**src/rtl/mult_datapath_if.sv**
```systemverilog
// Controller <-> datapath bundle for the shift-add signed multiplier.
// The master is the controller: it drives strobes and operands and observes M, K and Product.
interface mult_datapath_if #(
  parameter int N = 4
);
  logic           Load;
  logic           Rshift;
  logic           AddRshift;
  logic           Cm;
  logic [N-1:0]   Mplier;
  logic [N-1:0]   Mcand;
  logic           M;
  logic           K;
  logic [2*N-1:0] Product;

  modport master (
    output Load, Rshift, AddRshift, Cm, Mplier, Mcand,
    input  M, K, Product
  );

  modport slave (
    input  Load, Rshift, AddRshift, Cm, Mplier, Mcand,
    output M, K, Product
  );
endinterface

```
**src/rtl/mult_datapath.sv**
```systemverilog
// Shift-add signed multiplier datapath; Product is valid one Load edge plus N step edges later.
// No backpressure: one strobe is acted on per edge (Reset > Load > AddRshift > Rshift), idle cycles hold.
module mult_datapath #(
  parameter int N = 4
) (
  input  logic            CLK,
  input  logic            Reset,
  mult_datapath_if.slave  bus
);
  localparam int CW = $clog2(N);

  logic [N-1:0]  r_a;
  logic [N-1:0]  r_q;
  logic [N-1:0]  r_b;
  logic [CW-1:0] r_cnt;

  logic [N:0]    w_addend;
  logic [N:0]    w_sum;
  logic          w_last;
  logic [CW-1:0] w_cnt_nxt;

  // Sign-extending to N+1 bits keeps the negation of the most-negative multiplicand exact.
  always_comb begin
    w_addend  = bus.Cm ? -{r_b[N-1], r_b} : {r_b[N-1], r_b};
    w_sum     = {r_a[N-1], r_a} + w_addend;
    w_last    = (r_cnt == CW'(N - 1));
    w_cnt_nxt = w_last ? '0 : r_cnt + CW'(1);
  end

  always_ff @(posedge CLK) begin
    if (Reset) begin
      r_a   <= '0;
      r_q   <= '0;
      r_b   <= '0;
      r_cnt <= '0;
    end else if (bus.Load) begin
      r_a   <= '0;
      r_q   <= bus.Mplier;
      r_b   <= bus.Mcand;
      r_cnt <= '0;
    end else if (bus.AddRshift) begin
      r_a   <= w_sum[N:1];
      r_q   <= {w_sum[0], r_q[N-1:1]};
      r_cnt <= w_cnt_nxt;
    end else if (bus.Rshift) begin
      r_a   <= {r_a[N-1], r_a[N-1:1]};
      r_q   <= {r_a[0], r_q[N-1:1]};
      r_cnt <= w_cnt_nxt;
    end
  end

  assign bus.M       = r_q[0];
  assign bus.K       = w_last;
  assign bus.Product = {r_a, r_q};
endmodule

```
**src/flat_wrapper.sv**
```systemverilog
// flat-port wrapper written by rule: the top's interface ports become plain ports
module mult_datapath_flat 
#(
  parameter int N = 4
)
  (CLK, Reset, bus_Load, bus_Rshift, bus_AddRshift, bus_Cm, bus_Mplier, bus_Mcand, bus_M, bus_K, bus_Product);
  mult_datapath_if #(.N(N)) bus_i ();
  input  logic CLK;
  input  logic Reset;
  input wire logic [$bits(bus_i.Load)-1:0] bus_Load;
  input wire logic [$bits(bus_i.Rshift)-1:0] bus_Rshift;
  input wire logic [$bits(bus_i.AddRshift)-1:0] bus_AddRshift;
  input wire logic [$bits(bus_i.Cm)-1:0] bus_Cm;
  input wire logic [$bits(bus_i.Mplier)-1:0] bus_Mplier;
  input wire logic [$bits(bus_i.Mcand)-1:0] bus_Mcand;
  output wire logic [$bits(bus_i.M)-1:0] bus_M;
  output wire logic [$bits(bus_i.K)-1:0] bus_K;
  output wire logic [$bits(bus_i.Product)-1:0] bus_Product;
  assign bus_i.Load = bus_Load;
  assign bus_i.Rshift = bus_Rshift;
  assign bus_i.AddRshift = bus_AddRshift;
  assign bus_i.Cm = bus_Cm;
  assign bus_i.Mplier = bus_Mplier;
  assign bus_i.Mcand = bus_Mcand;
  assign bus_M = bus_i.M;
  assign bus_K = bus_i.K;
  assign bus_Product = bus_i.Product;
  mult_datapath #(.N(N)) u_core (.CLK(CLK), .Reset(Reset), .bus(bus_i));
endmodule
```
**config.mk**
```make
export PLATFORM = asap7
export DESIGN_NAME = mult_datapath_flat
export DESIGN_NICKNAME = d
export VERILOG_FILES = /design/src/rtl/mult_datapath_if.sv /design/src/rtl/mult_datapath.sv /design/src/flat_wrapper.sv
export SDC_FILE = /design/constraint.sdc
export NUM_CORES = 1
export LEC_CHECK = 0
export BUFFER_PORTS_ARGS = -buffer_cell BUFx2_ASAP7_75t_R
export CAP_MARGIN = 40
export CORE_MARGIN = 1.2
export CORE_UTILIZATION = 45
export CORNER = TC
export CTS_CLUSTER_DIAMETER = 15
export DETAILED_ROUTE_END_ITERATION = 6
export PLACE_DENSITY = 0.78
export REMOVE_ABC_BUFFERS = 1
export SYNTH_ARGS = -nofsm -noshare
export SYNTH_HDL_FRONTEND = slang
export SYNTH_SLANG_ARGS = --single-unit
```
**constraint.sdc**
```tcl
# times in ps, capacitances in fF
create_clock -name CLK -period 420 [get_ports CLK]
set_clock_uncertainty 15 [all_clocks]
set_input_delay 42 -clock CLK [delete_from_list [all_inputs] [get_ports CLK]]
set_output_delay 42 -clock CLK [all_outputs]
set_load 5 [all_outputs]
```
### Word-level counts from Yosys, hierarchy flattened

Cells that the tools add are included.

* word-level logic and storage cells: 21
* output and inout port bits: 10
* register bits after elaboration: 14

* muxes and demuxes: 9
* add/subtract/negate cells: 3
* reductions and logical operators: 3
* eq/ne operators: 1

Operators with widths (number)
* $mux W4: 4
* $mux W2: 3
* $add A5 B5 Y5: 1
* $mux W5: 1
* $neg A5 Y5: 1
* $mux W3: 1
* $reduce_bool A3 Y1: 1
* $add A2 B1 Y2 const B: 1
* $eq A2 B2 Y1 const B: 1
* $reduce_bool A2 Y1: 1
* $reduce_or A2 Y1: 1

### Longest topological paths before layout

Gate-level depths: netlist of run 1.

* word-level depth: 5
* gate-level depth with buffers: 9
* depth with buffers taken out: 9

### Worst setup path before layout of run 1

No wires, ideal clock.

* path kind: flip-flop to flip-flop
* start: register u_core.r_b[0]
* end: register u_core.r_a[2]
* data required time: 385.5 ps
* data arrival time: 300.9 ps
* period minus slack after synthesis: 335.4 ps
* library setup time: 19.5 ps
* stages on the path, launching flop included: 10
* path buffers: 0
* slack: 84.6 ps
* cells stage by stage: DFFHQNx1 -> INVx1 -> AND2x2 -> XNOR2x2 -> FAx1 -> INVx1 -> FAx1 -> XNOR2x2 -> XNOR2x1 -> AO21x1

* longest elaborated chain between the ends: 4

Ends and longest elaborated chain
* start, declared: RTL line mult_datapath.sv:14 `logic [N-1:0] r_b;`
* start signal, assigned: RTL line mult_datapath.sv:39 `r_b <= bus.Mcand;`
* $neg A5 Y5: RTL line mult_datapath.sv:24 `w_addend = bus.Cm ? -{r_b[N-1], r_b} : {r_b[N-1], r_b};`
* $mux W5 *: RTL line mult_datapath.sv:24
* $add A5 B5 Y5 *: RTL line mult_datapath.sv:25 `w_sum = {r_a[N-1], r_a} + w_addend;`
* $mux W4 *: RTL line mult_datapath.sv:41 `end else if (bus.AddRshift) begin`
* end signal, assigned: RTL line mult_datapath.sv:42 `r_a <= w_sum[N:1];`
* end signal, assigned: RTL line mult_datapath.sv:46 `r_a <= {r_a[N-1], r_a[N-1:1]};`
* end, declared: RTL line mult_datapath.sv:12 `logic [N-1:0] r_a;`

Every way passes the cells marked *; elsewhere a longest branch is shown, timed or not. The select of a mux whose other input is x is not followed.
A chain may end at the register's enable or synchronous reset.

### Worst setup path in the final report of run 1

Ends and elaborated chain as after synthesis.

==> results.json, run 1 <==
{
  "via_count": 931,
  "path_category_of_the_worst_min_delay_check": "input pin to register",
  "setup-tns-final_ps": 0,
  "m4WireLength_um": 19,
  "maxSlewViolCount": 0,
  "initial_utilization_pct": 47.2,
  "final.min_clock_period_ps": 346,
  "tightest_slew_ps": 96.9,
  "m3RoutedLength_um": 94,
  "min-delay-start": "bus_Mcand[2]",
  "synthFlopType": "DFFHQNx1_ASAP7_75t_R",
  "clkSinkCount": 14,
  "layout-drive-gt1-share_pct": 44.9,
  "max_cap_violations": 0,
  "status": "finished, final reports clean",
  "wl_per_cell_um": 1.33,
  "syn_avg_cell_area_um2": 0.122,
  "synthArstFlopShare_pct": 0,
  "yosys_warnings": 1,
  "synth_commonest_cells": "15 x INVx1_ASAP7_75t_R, 14 x DFFHQNx1_ASAP7_75t_R, 10 x NAND2x1_ASAP7_75t_R, 10 x OA211x2_ASAP7_75t_R",
  "synthMostInstantiatedCell": "INVx1_ASAP7_75t_R",
  "grt_overflow_total": 0,
  "vias_per_cell": 5.64,
  "dp.final_hpwl_um": 182,
  "p_per_area_mw_per_mm2": 5990,
  "crit_path_start_kind": "register",
  "synthToLayoutAreaGrowth_pct": 20.5,
  "cts_resized": 0,
  "later_pin_clock_latency_in_the_skew_report_ps": 42,
  "synth_top_area_share_pct": 31.9,
  "post_dp_cell_area_um2": 15.2,
  "critPathCaptureType": "register",
  "antenna_cells": 0,
  "top_signal_layer_used": "M5",
  "cts_buffers": 3,
  "clkSlewWorstSetupHoldPaths_ps": 25,
  "synth_largest_area_cell": "DFFHQNx1_ASAP7_75t_R",
  "drt_pass1_iterations": 2,
  "gp_congestion": 0.448,
  "final_wirelength_um": 220,
  "drt_iter0_markers": 21,
  "wire_length_of_the_first_global_routing_pass_um": 381,
  "design.core.area_um2": 27.1,
  "timing.slew.headroom_pct": 69.7,
  "worst_ir_drop_vdd_mv": 2.70,
  "die_area_um2": 59.8,
  "synthesized_cell_area_um2": 12.8,
  "worst_setup_sp": "u_core.r_b[0]",
  "num_rows": 19,
  "syn-instance-count": 105,
  "portBuffers": 23,
  "tritoncts": "built",
  "worst-endpoint-arrival_ps": 373,
  "die_w_um": 7.74,
  "ios": 24,
  "grt_start_max_net_pins": 14,
  "net_total_in_the_final_layout": 145,
  "required_ps": 446,
  "layout.cell_area.non_filler_um2": 15.4,
  "cts.path.max_buffers": 2,
  "cts_hold_repair.buffers": 0,
  "crit_path_max_fanout": 6,
  "synth_cell_types": 27,
  "die_h_um": 7.74,
  "r2r_start": "u_core.r_b[0]",
  "final_antenna_net_count": 0,
  "synth_top_cells_by_area": "DFFHQNx1_ASAP7_75t_R 32%, OA211x2_ASAP7_75t_R 9.1%, NAND2x1_ASAP7_75t_R 6.8%",
  "rsz_0062_raised_after_global_routing": "false",
  "power.static_leakage_nw": 12.7,
  "worst-setup-path-type": "register to register",
  "clockRootBuffer": "BUFx2_ASAP7_75t_R",
  "global_route.usage.total_pct": 4.95,
  "ys_ff_latch": 14,
  "grt_pass1_vias": 929,
  "number_of_h_tree_levels": 1,
  "post-route-period-util_pct": 82.4,
  "finalHoldViolCount": 0,
  "timing.final.setup_violations": 0,
  "highest_attainable_clock_frequency_mhz": 2890,
  "synth.yosys.seq_area_share_pct": 31.9,
  "routedLengthm2_um": 95,
  "cts_setup_buffers": 0,
  "route.detailed.drc": 0
}
==> layout by cell type (no fill, tap or decap) <==
cell,synthesis,final
INVx8_ASAP7_75t_R,1,1
OA21x2_ASAP7_75t_R,2,2
XNOR2x2_ASAP7_75t_R,2,2
OA33x2_ASAP7_75t_R,1,1
AND2x2_ASAP7_75t_R,9,9
OAI21x1_ASAP7_75t_R,2,2
NAND2x1_ASAP7_75t_R,10,10
NOR2x2_ASAP7_75t_R,1,1
AO221x1_ASAP7_75t_R,1,1
BUFx2_ASAP7_75t_R,2,26
OA211x2_ASAP7_75t_R,10,10
AND3x2_ASAP7_75t_R,1,1
AND3x1_ASAP7_75t_R,3,3
OR3x1_ASAP7_75t_R,5,5
DFFHQNx1_ASAP7_75t_R,14,14
XOR2x2_ASAP7_75t_R,2,2
NAND3x1_ASAP7_75t_R,1,1
OR5x1_ASAP7_75t_R,1,1
NAND2x2_ASAP7_75t_R,1,1
XNOR2x1_ASAP7_75t_R,1,1
AO21x1_ASAP7_75t_R,9,9
FAx1_ASAP7_75t_R,2,2
NOR2x1_ASAP7_75t_R,6,6
INVx1_ASAP7_75t_R,15,15
OR2x2_ASAP7_75t_R,1,1
==> cell families after synthesis <==
logic type | synth area share, %
simple gates | 28.4
compound gates | 20.9
buf+inv | 9.22
flops | 31.9
xor+xnor | 6.37
fa+ha+maj | 3.19
==> routing by layer <==
metal	up-vias	global-route usage [%]
M7	-	0
M6	0	0
M5	0	1.87
M4	15	2.38
M3	47	9.29
M2	483	10.8
M1	386	-
==> worst paths after layout <==
check,endpoint,slack (ps),cells after the start
setup reg to reg,u_core.r_a[2],74,9
hold reg to reg,u_core.r_cnt[1],57,2
setup / recovery,u_core.r_a[2],74,9
hold / removal,u_core.r_b[2],14,2
==> report_power, final <==
group          switching [mW]  internal, mW  total [mW]
Sequential            0.00289        0.0422      0.0451
Combinational          0.0140        0.0137      0.0278
Clock                  0.0122       0.00742      0.0196
==> registers in the layout, summed over array words and instances, names as in the netlist <==
| signal | flops |
|---|---|
| u_core.r_cnt | 2 |
| u_core.r_q | 4 |
| u_core.r_a | 4 |
| u_core.r_b | 4 |
==> critical path: stages (launching register included) <==
cell                  delay (ps)
DFFHQNx1_ASAP7_75t_R          74
INVx1_ASAP7_75t_R             21
AND2x2_ASAP7_75t_R            23
XNOR2x2_ASAP7_75t_R           37
FAx1_ASAP7_75t_R              41
INVx1_ASAP7_75t_R             23
FAx1_ASAP7_75t_R              28
XNOR2x2_ASAP7_75t_R           43
XNOR2x1_ASAP7_75t_R           20
AO21x1_ASAP7_75t_R            21
==> final cells by class <==
class,instances,area [µm²]
fill,158,11.7
multi-input combinational,71,7.55
sequential,14,4.08
timing repair buffer,23,1.68
tap,38,1.11
inverter,16,0.802
clock buffer,3,0.219
==> metrics by stage <==
step | setup slack, ps | instances | utilization, % | hold WS [ps] | power, mW
2_1_floorplan | 84.6 | 101 | - | 39.3 | 0.0677
3_3_place_gp | 82.7 | 162 | 56.1 | 55.7 | 0.0743
3_5_place_dp | 73.0 | 162 | 56.1 | 57.4 | 0.0746
4_1_cts | 74.7 | 165 | 56.9 | 13.3 | 0.0930
5_1_grt | 60.3 | 165 | 56.9 | 11.3 | 0.0959
6_report | 73.8 | 165 | 56.9 | 13.8 | 0.0925
(Power assumes the default switching activity.)
==> run 2: changes to the inputs <==
--- a/config.mk
+++ b/config.mk
@@ -5,6 +5,7 @@
 export SDC_FILE = /design/constraint.sdc
 export NUM_CORES = 1
 export LEC_CHECK = 0
+export ABC_AREA = 1
 export BUFFER_PORTS_ARGS = -buffer_cell BUFx2_ASAP7_75t_R
 export CAP_MARGIN = 40
 export CORE_MARGIN = 1.2
@@ -12,7 +13,7 @@
 export CORNER = TC
 export CTS_CLUSTER_DIAMETER = 15
 export DETAILED_ROUTE_END_ITERATION = 6
-export PLACE_DENSITY = 0.78
+export PLACE_DENSITY = 0.77
 export REMOVE_ABC_BUFFERS = 1
 export SYNTH_ARGS = -nofsm -noshare
 export SYNTH_HDL_FRONTEND = slang
==> constraint.sdc (replaced) <==
# times in ps, capacitances in fF
create_clock -name CLK -period 345 [get_ports CLK]
set_clock_uncertainty 15 [all_clocks]
set_input_delay 34.5 -clock CLK [delete_from_list [all_inputs] [get_ports CLK]]
set_output_delay 34.5 -clock CLK [all_outputs]
set_load 5 [all_outputs]
==> results.json, run 2 <==
{
  "status": "finished, final reports clean",
  "clockRootBuffer": "BUFx2_ASAP7_75t_R",
  "synth_largest_area_cell": "DFFHQNx1_ASAP7_75t_R",
  "dp.final_hpwl_um": 204,
  "critPathCaptureType": "register",
  "wire_length_of_the_first_global_routing_pass_um": 424,
  "worst_ir_drop_vdd_mv": 3.08,
  "number_of_h_tree_levels": 1,
  "worst-r2r-cell-count": 10,
  "worst-setup-path-type": "register to register",
  "cell_by_cell_listing_of_the_critical_path": "INVx2, OAI21x1, AO21x1, OAI21x1, FAx1, INVx1, FAx1, NOR2x1, AO21x1, OA21x2",
  "maxSlewViolCount": 0,
  "synthArstFlopShare_pct": 0,
  "slowest_delay_ps": 61,
  "syn_avg_cell_area_um2": 0.117,
  "tightest_slew_ps": 58.0,
  "antenna_cells": 0,
  "setup-tns-final_ps": 0,
  "timing.hold.worst_endpoint": "u_core.r_q[0]",
  "via_count": 1056,
  "min-delay-start": "Reset",
  "commonest_non_fill_non_tap_cell_in_the_layout": "BUFx2_ASAP7_75t_R",
  "power.static_leakage_nw": 14.2,
  "global_route.usage.total_pct": 4.94,
  "drt_iter0_markers": 30,
  "portBuffers": 23,
  "cts_buffers": 3,
  "wl_per_cell_um": 1.27,
  "clkSlewWorstSetupHoldPaths_ps": 26,
  "total_power_uw": 116,
  "r2r_setup_slack_ps": 22,
  "cts.path.max_buffers": 2,
  "yosys_warnings": 1,
  "synthToLayoutAreaGrowth_pct": 24.1,
  "syn-instance-count": 120,
  "timing.slew.headroom_pct": 81.9,
  "endpoint_of_the_lowest_slack_register_to_register_path": "u_core.r_a[1]",
  "r2r_start": "u_core.r_b[0]",
  "vias_per_cell": 5.53,
  "tritoncts": "built",
  "worst-endpoint-arrival_ps": 339,
  "synth_cell_types": 25,
  "timing.hold.worst_path_depth": 3,
  "later_pin_clock_latency_in_the_skew_report_ps": 42,
  "crit_path_max_fanout": 4,
  "die_w_um": 7.99,
  "ios": 24,
  "layout-drive-gt1-share_pct": 38.4,
  "synth_top_area_share_pct": 29.1,
  "drt_pass1_iterations": 2,
  "timing.final.setup_violations": 0,
  "layout_common_cells": "32 x BUFx2_ASAP7_75t_R, 16 x INVx1_ASAP7_75t_R, 14 x NAND2x1_ASAP7_75t_R, 14 x DFFHQNx1_ASAP7_75t_R",
  "final_antenna_net_count": 0,
  "grt_start_max_net_pins": 13,
  "route.detailed.drc": 0,
  "design.core.area_um2": 29.7,
  "synthMostInstantiatedCell": "INVx1_ASAP7_75t_R",
  "gp_congestion": 0.461,
  "final.min_clock_period_ps": 323,
  "initial_utilization_pct": 47.2,
  "grt_pass1_vias": 1089,
  "final_wirelength_um": 242,
  "synthesized_cell_area_um2": 14.0,
  "highest_attainable_clock_frequency_mhz": 3100,
  "synth_commonest_cells": "16 x INVx1_ASAP7_75t_R, 14 x DFFHQNx1_ASAP7_75t_R, 14 x NAND2x1_ASAP7_75t_R",
  "rsz_0062_raised_after_global_routing": "false",
  "crit_path_start_kind": "register",
  "synth.yosys.seq_area_share_pct": 29.1,
  "finalHoldViolCount": 0,
  "p_per_area_mw_per_mm2": 6650,
  "num_rows": 20,
  "reg.largest.list": "u_core.r_a: 4 flops, u_core.r_b: 4 flops, u_core.r_q: 4 flops",
  "post-route-period-util_pct": 93.5,
  "die_area_um2": 63.8,
  "slowest_stage_cell_on_the_critical_path": "DFFHQNx1_ASAP7_75t_R",
  "max_cap_violations": 0,
  "ys_ff_latch": 14,
  "net_total_in_the_final_layout": 169,
  "die_h_um": 7.99,
  "synth_top_cells_by_area": "DFFHQNx1_ASAP7_75t_R 29%, NAND2x1_ASAP7_75t_R 8.7%, AOI21x1_ASAP7_75t_R 8.3%",
  "path_category_of_the_worst_min_delay_check": "input pin to register",
  "synthFlopType": "DFFHQNx1_ASAP7_75t_R",
  "cts_resized": 0,
  "required_ps": 362,
  "clkSinkCount": 14,
  "grt_overflow_total": 0
}
[run 2: worst max path at each step]
stage                     slack [ps]     startpoint             to  cells past startpoint
after detailed placement          21  u_core.r_b[0]  u_core.r_a[1]                     10
after global placement            28  u_core.r_b[0]  u_core.r_a[1]                     10
final                             22  u_core.r_b[0]  u_core.r_a[1]                     10
after global routing               6  u_core.r_b[0]  u_core.r_a[1]                     10
after CTS                         20  u_core.r_b[0]  u_core.r_a[1]                     10
after floorplan                  0.7  u_core.r_b[0]  u_core.r_a[1]                     10
[run 2: report_power, final]
part / internal (mW) / total, mW / switching, mW
Combinational: 0.0163 / 0.0382 / 0.0219
Sequential: 0.0510 / 0.0534 / 0.00242
Clock: 0.00904 / 0.0242 / 0.0152
[run 2: cells by family (layout without fill, tap and decap cells)]
group | Yosys count | after routing | synth area share (%)
AOI/OAI and AO/OA | 40 | 40 | 31.5
xor gates and xnor gates | 2 | 2 | 2.39
adders and majority gates | 2 | 2 | 2.91
buffers and inverters | 25 | 56 | 9.76
DFF | 14 | 14 | 29.1
and+or+nand+nor | 37 | 37 | 24.4
[run 2: cell type report]
class                   instances  area, µm²
multi-input cells              81       8.59
inverters                      21      0.991
well taps                      40       1.17
flip-flops and latches         14       4.08
fillers                       177       12.3
repair buffers                 32       2.38
clock buffers                   3      0.219
[run 2: layer usage]
| layer | vias up | share of wire, % | GRT usage, % | routed length, µm |
|---|---|---|---|---|
| M1 | 443 | - | - | - |
| M2 | 543 | 36 | 9.37 | 86 |
| M3 | 51 | 48 | 9.63 | 115 |
| M4 | 19 | 8.7 | 2.25 | 21 |
| M5 | 0 | 7.4 | 3.01 | 18 |
| M6 | 0 | 0 | 0 | 0 |
| M7 | - | 0 | 0 | 0 |
[run 2: worst max-delay path, delay by kind of cell (launching register included)]
family	cells	cell delay, ps
adders and majority gates	2	88
AOI/OAI and AO/OA	5	91
and+or+nand+nor	1	16
buffers and inverters	2	40
DFF	1	61
[run 2: repair_timing]
item	in CTS	in global routing
hold endpoints to repair	6	0
hold buffers	6	0
setup buffers	0	0
[run 2: stage by stage]
stage	worst slack [ps]	cell area, µm²	std cells	hold WS [ps]	utilization, %
final	22.3	17.4	191	4.44	58.6
after global routing	5.97	17.4	191	3.13	58.6
after CTS	20.3	17.4	191	4.98	58.6
after detailed placement	21.4	16.8	182	39.2	56.4
after global placement	27.7	16.8	182	38.5	56.4
after floorplan	0.685	13.7	116	14.2	-
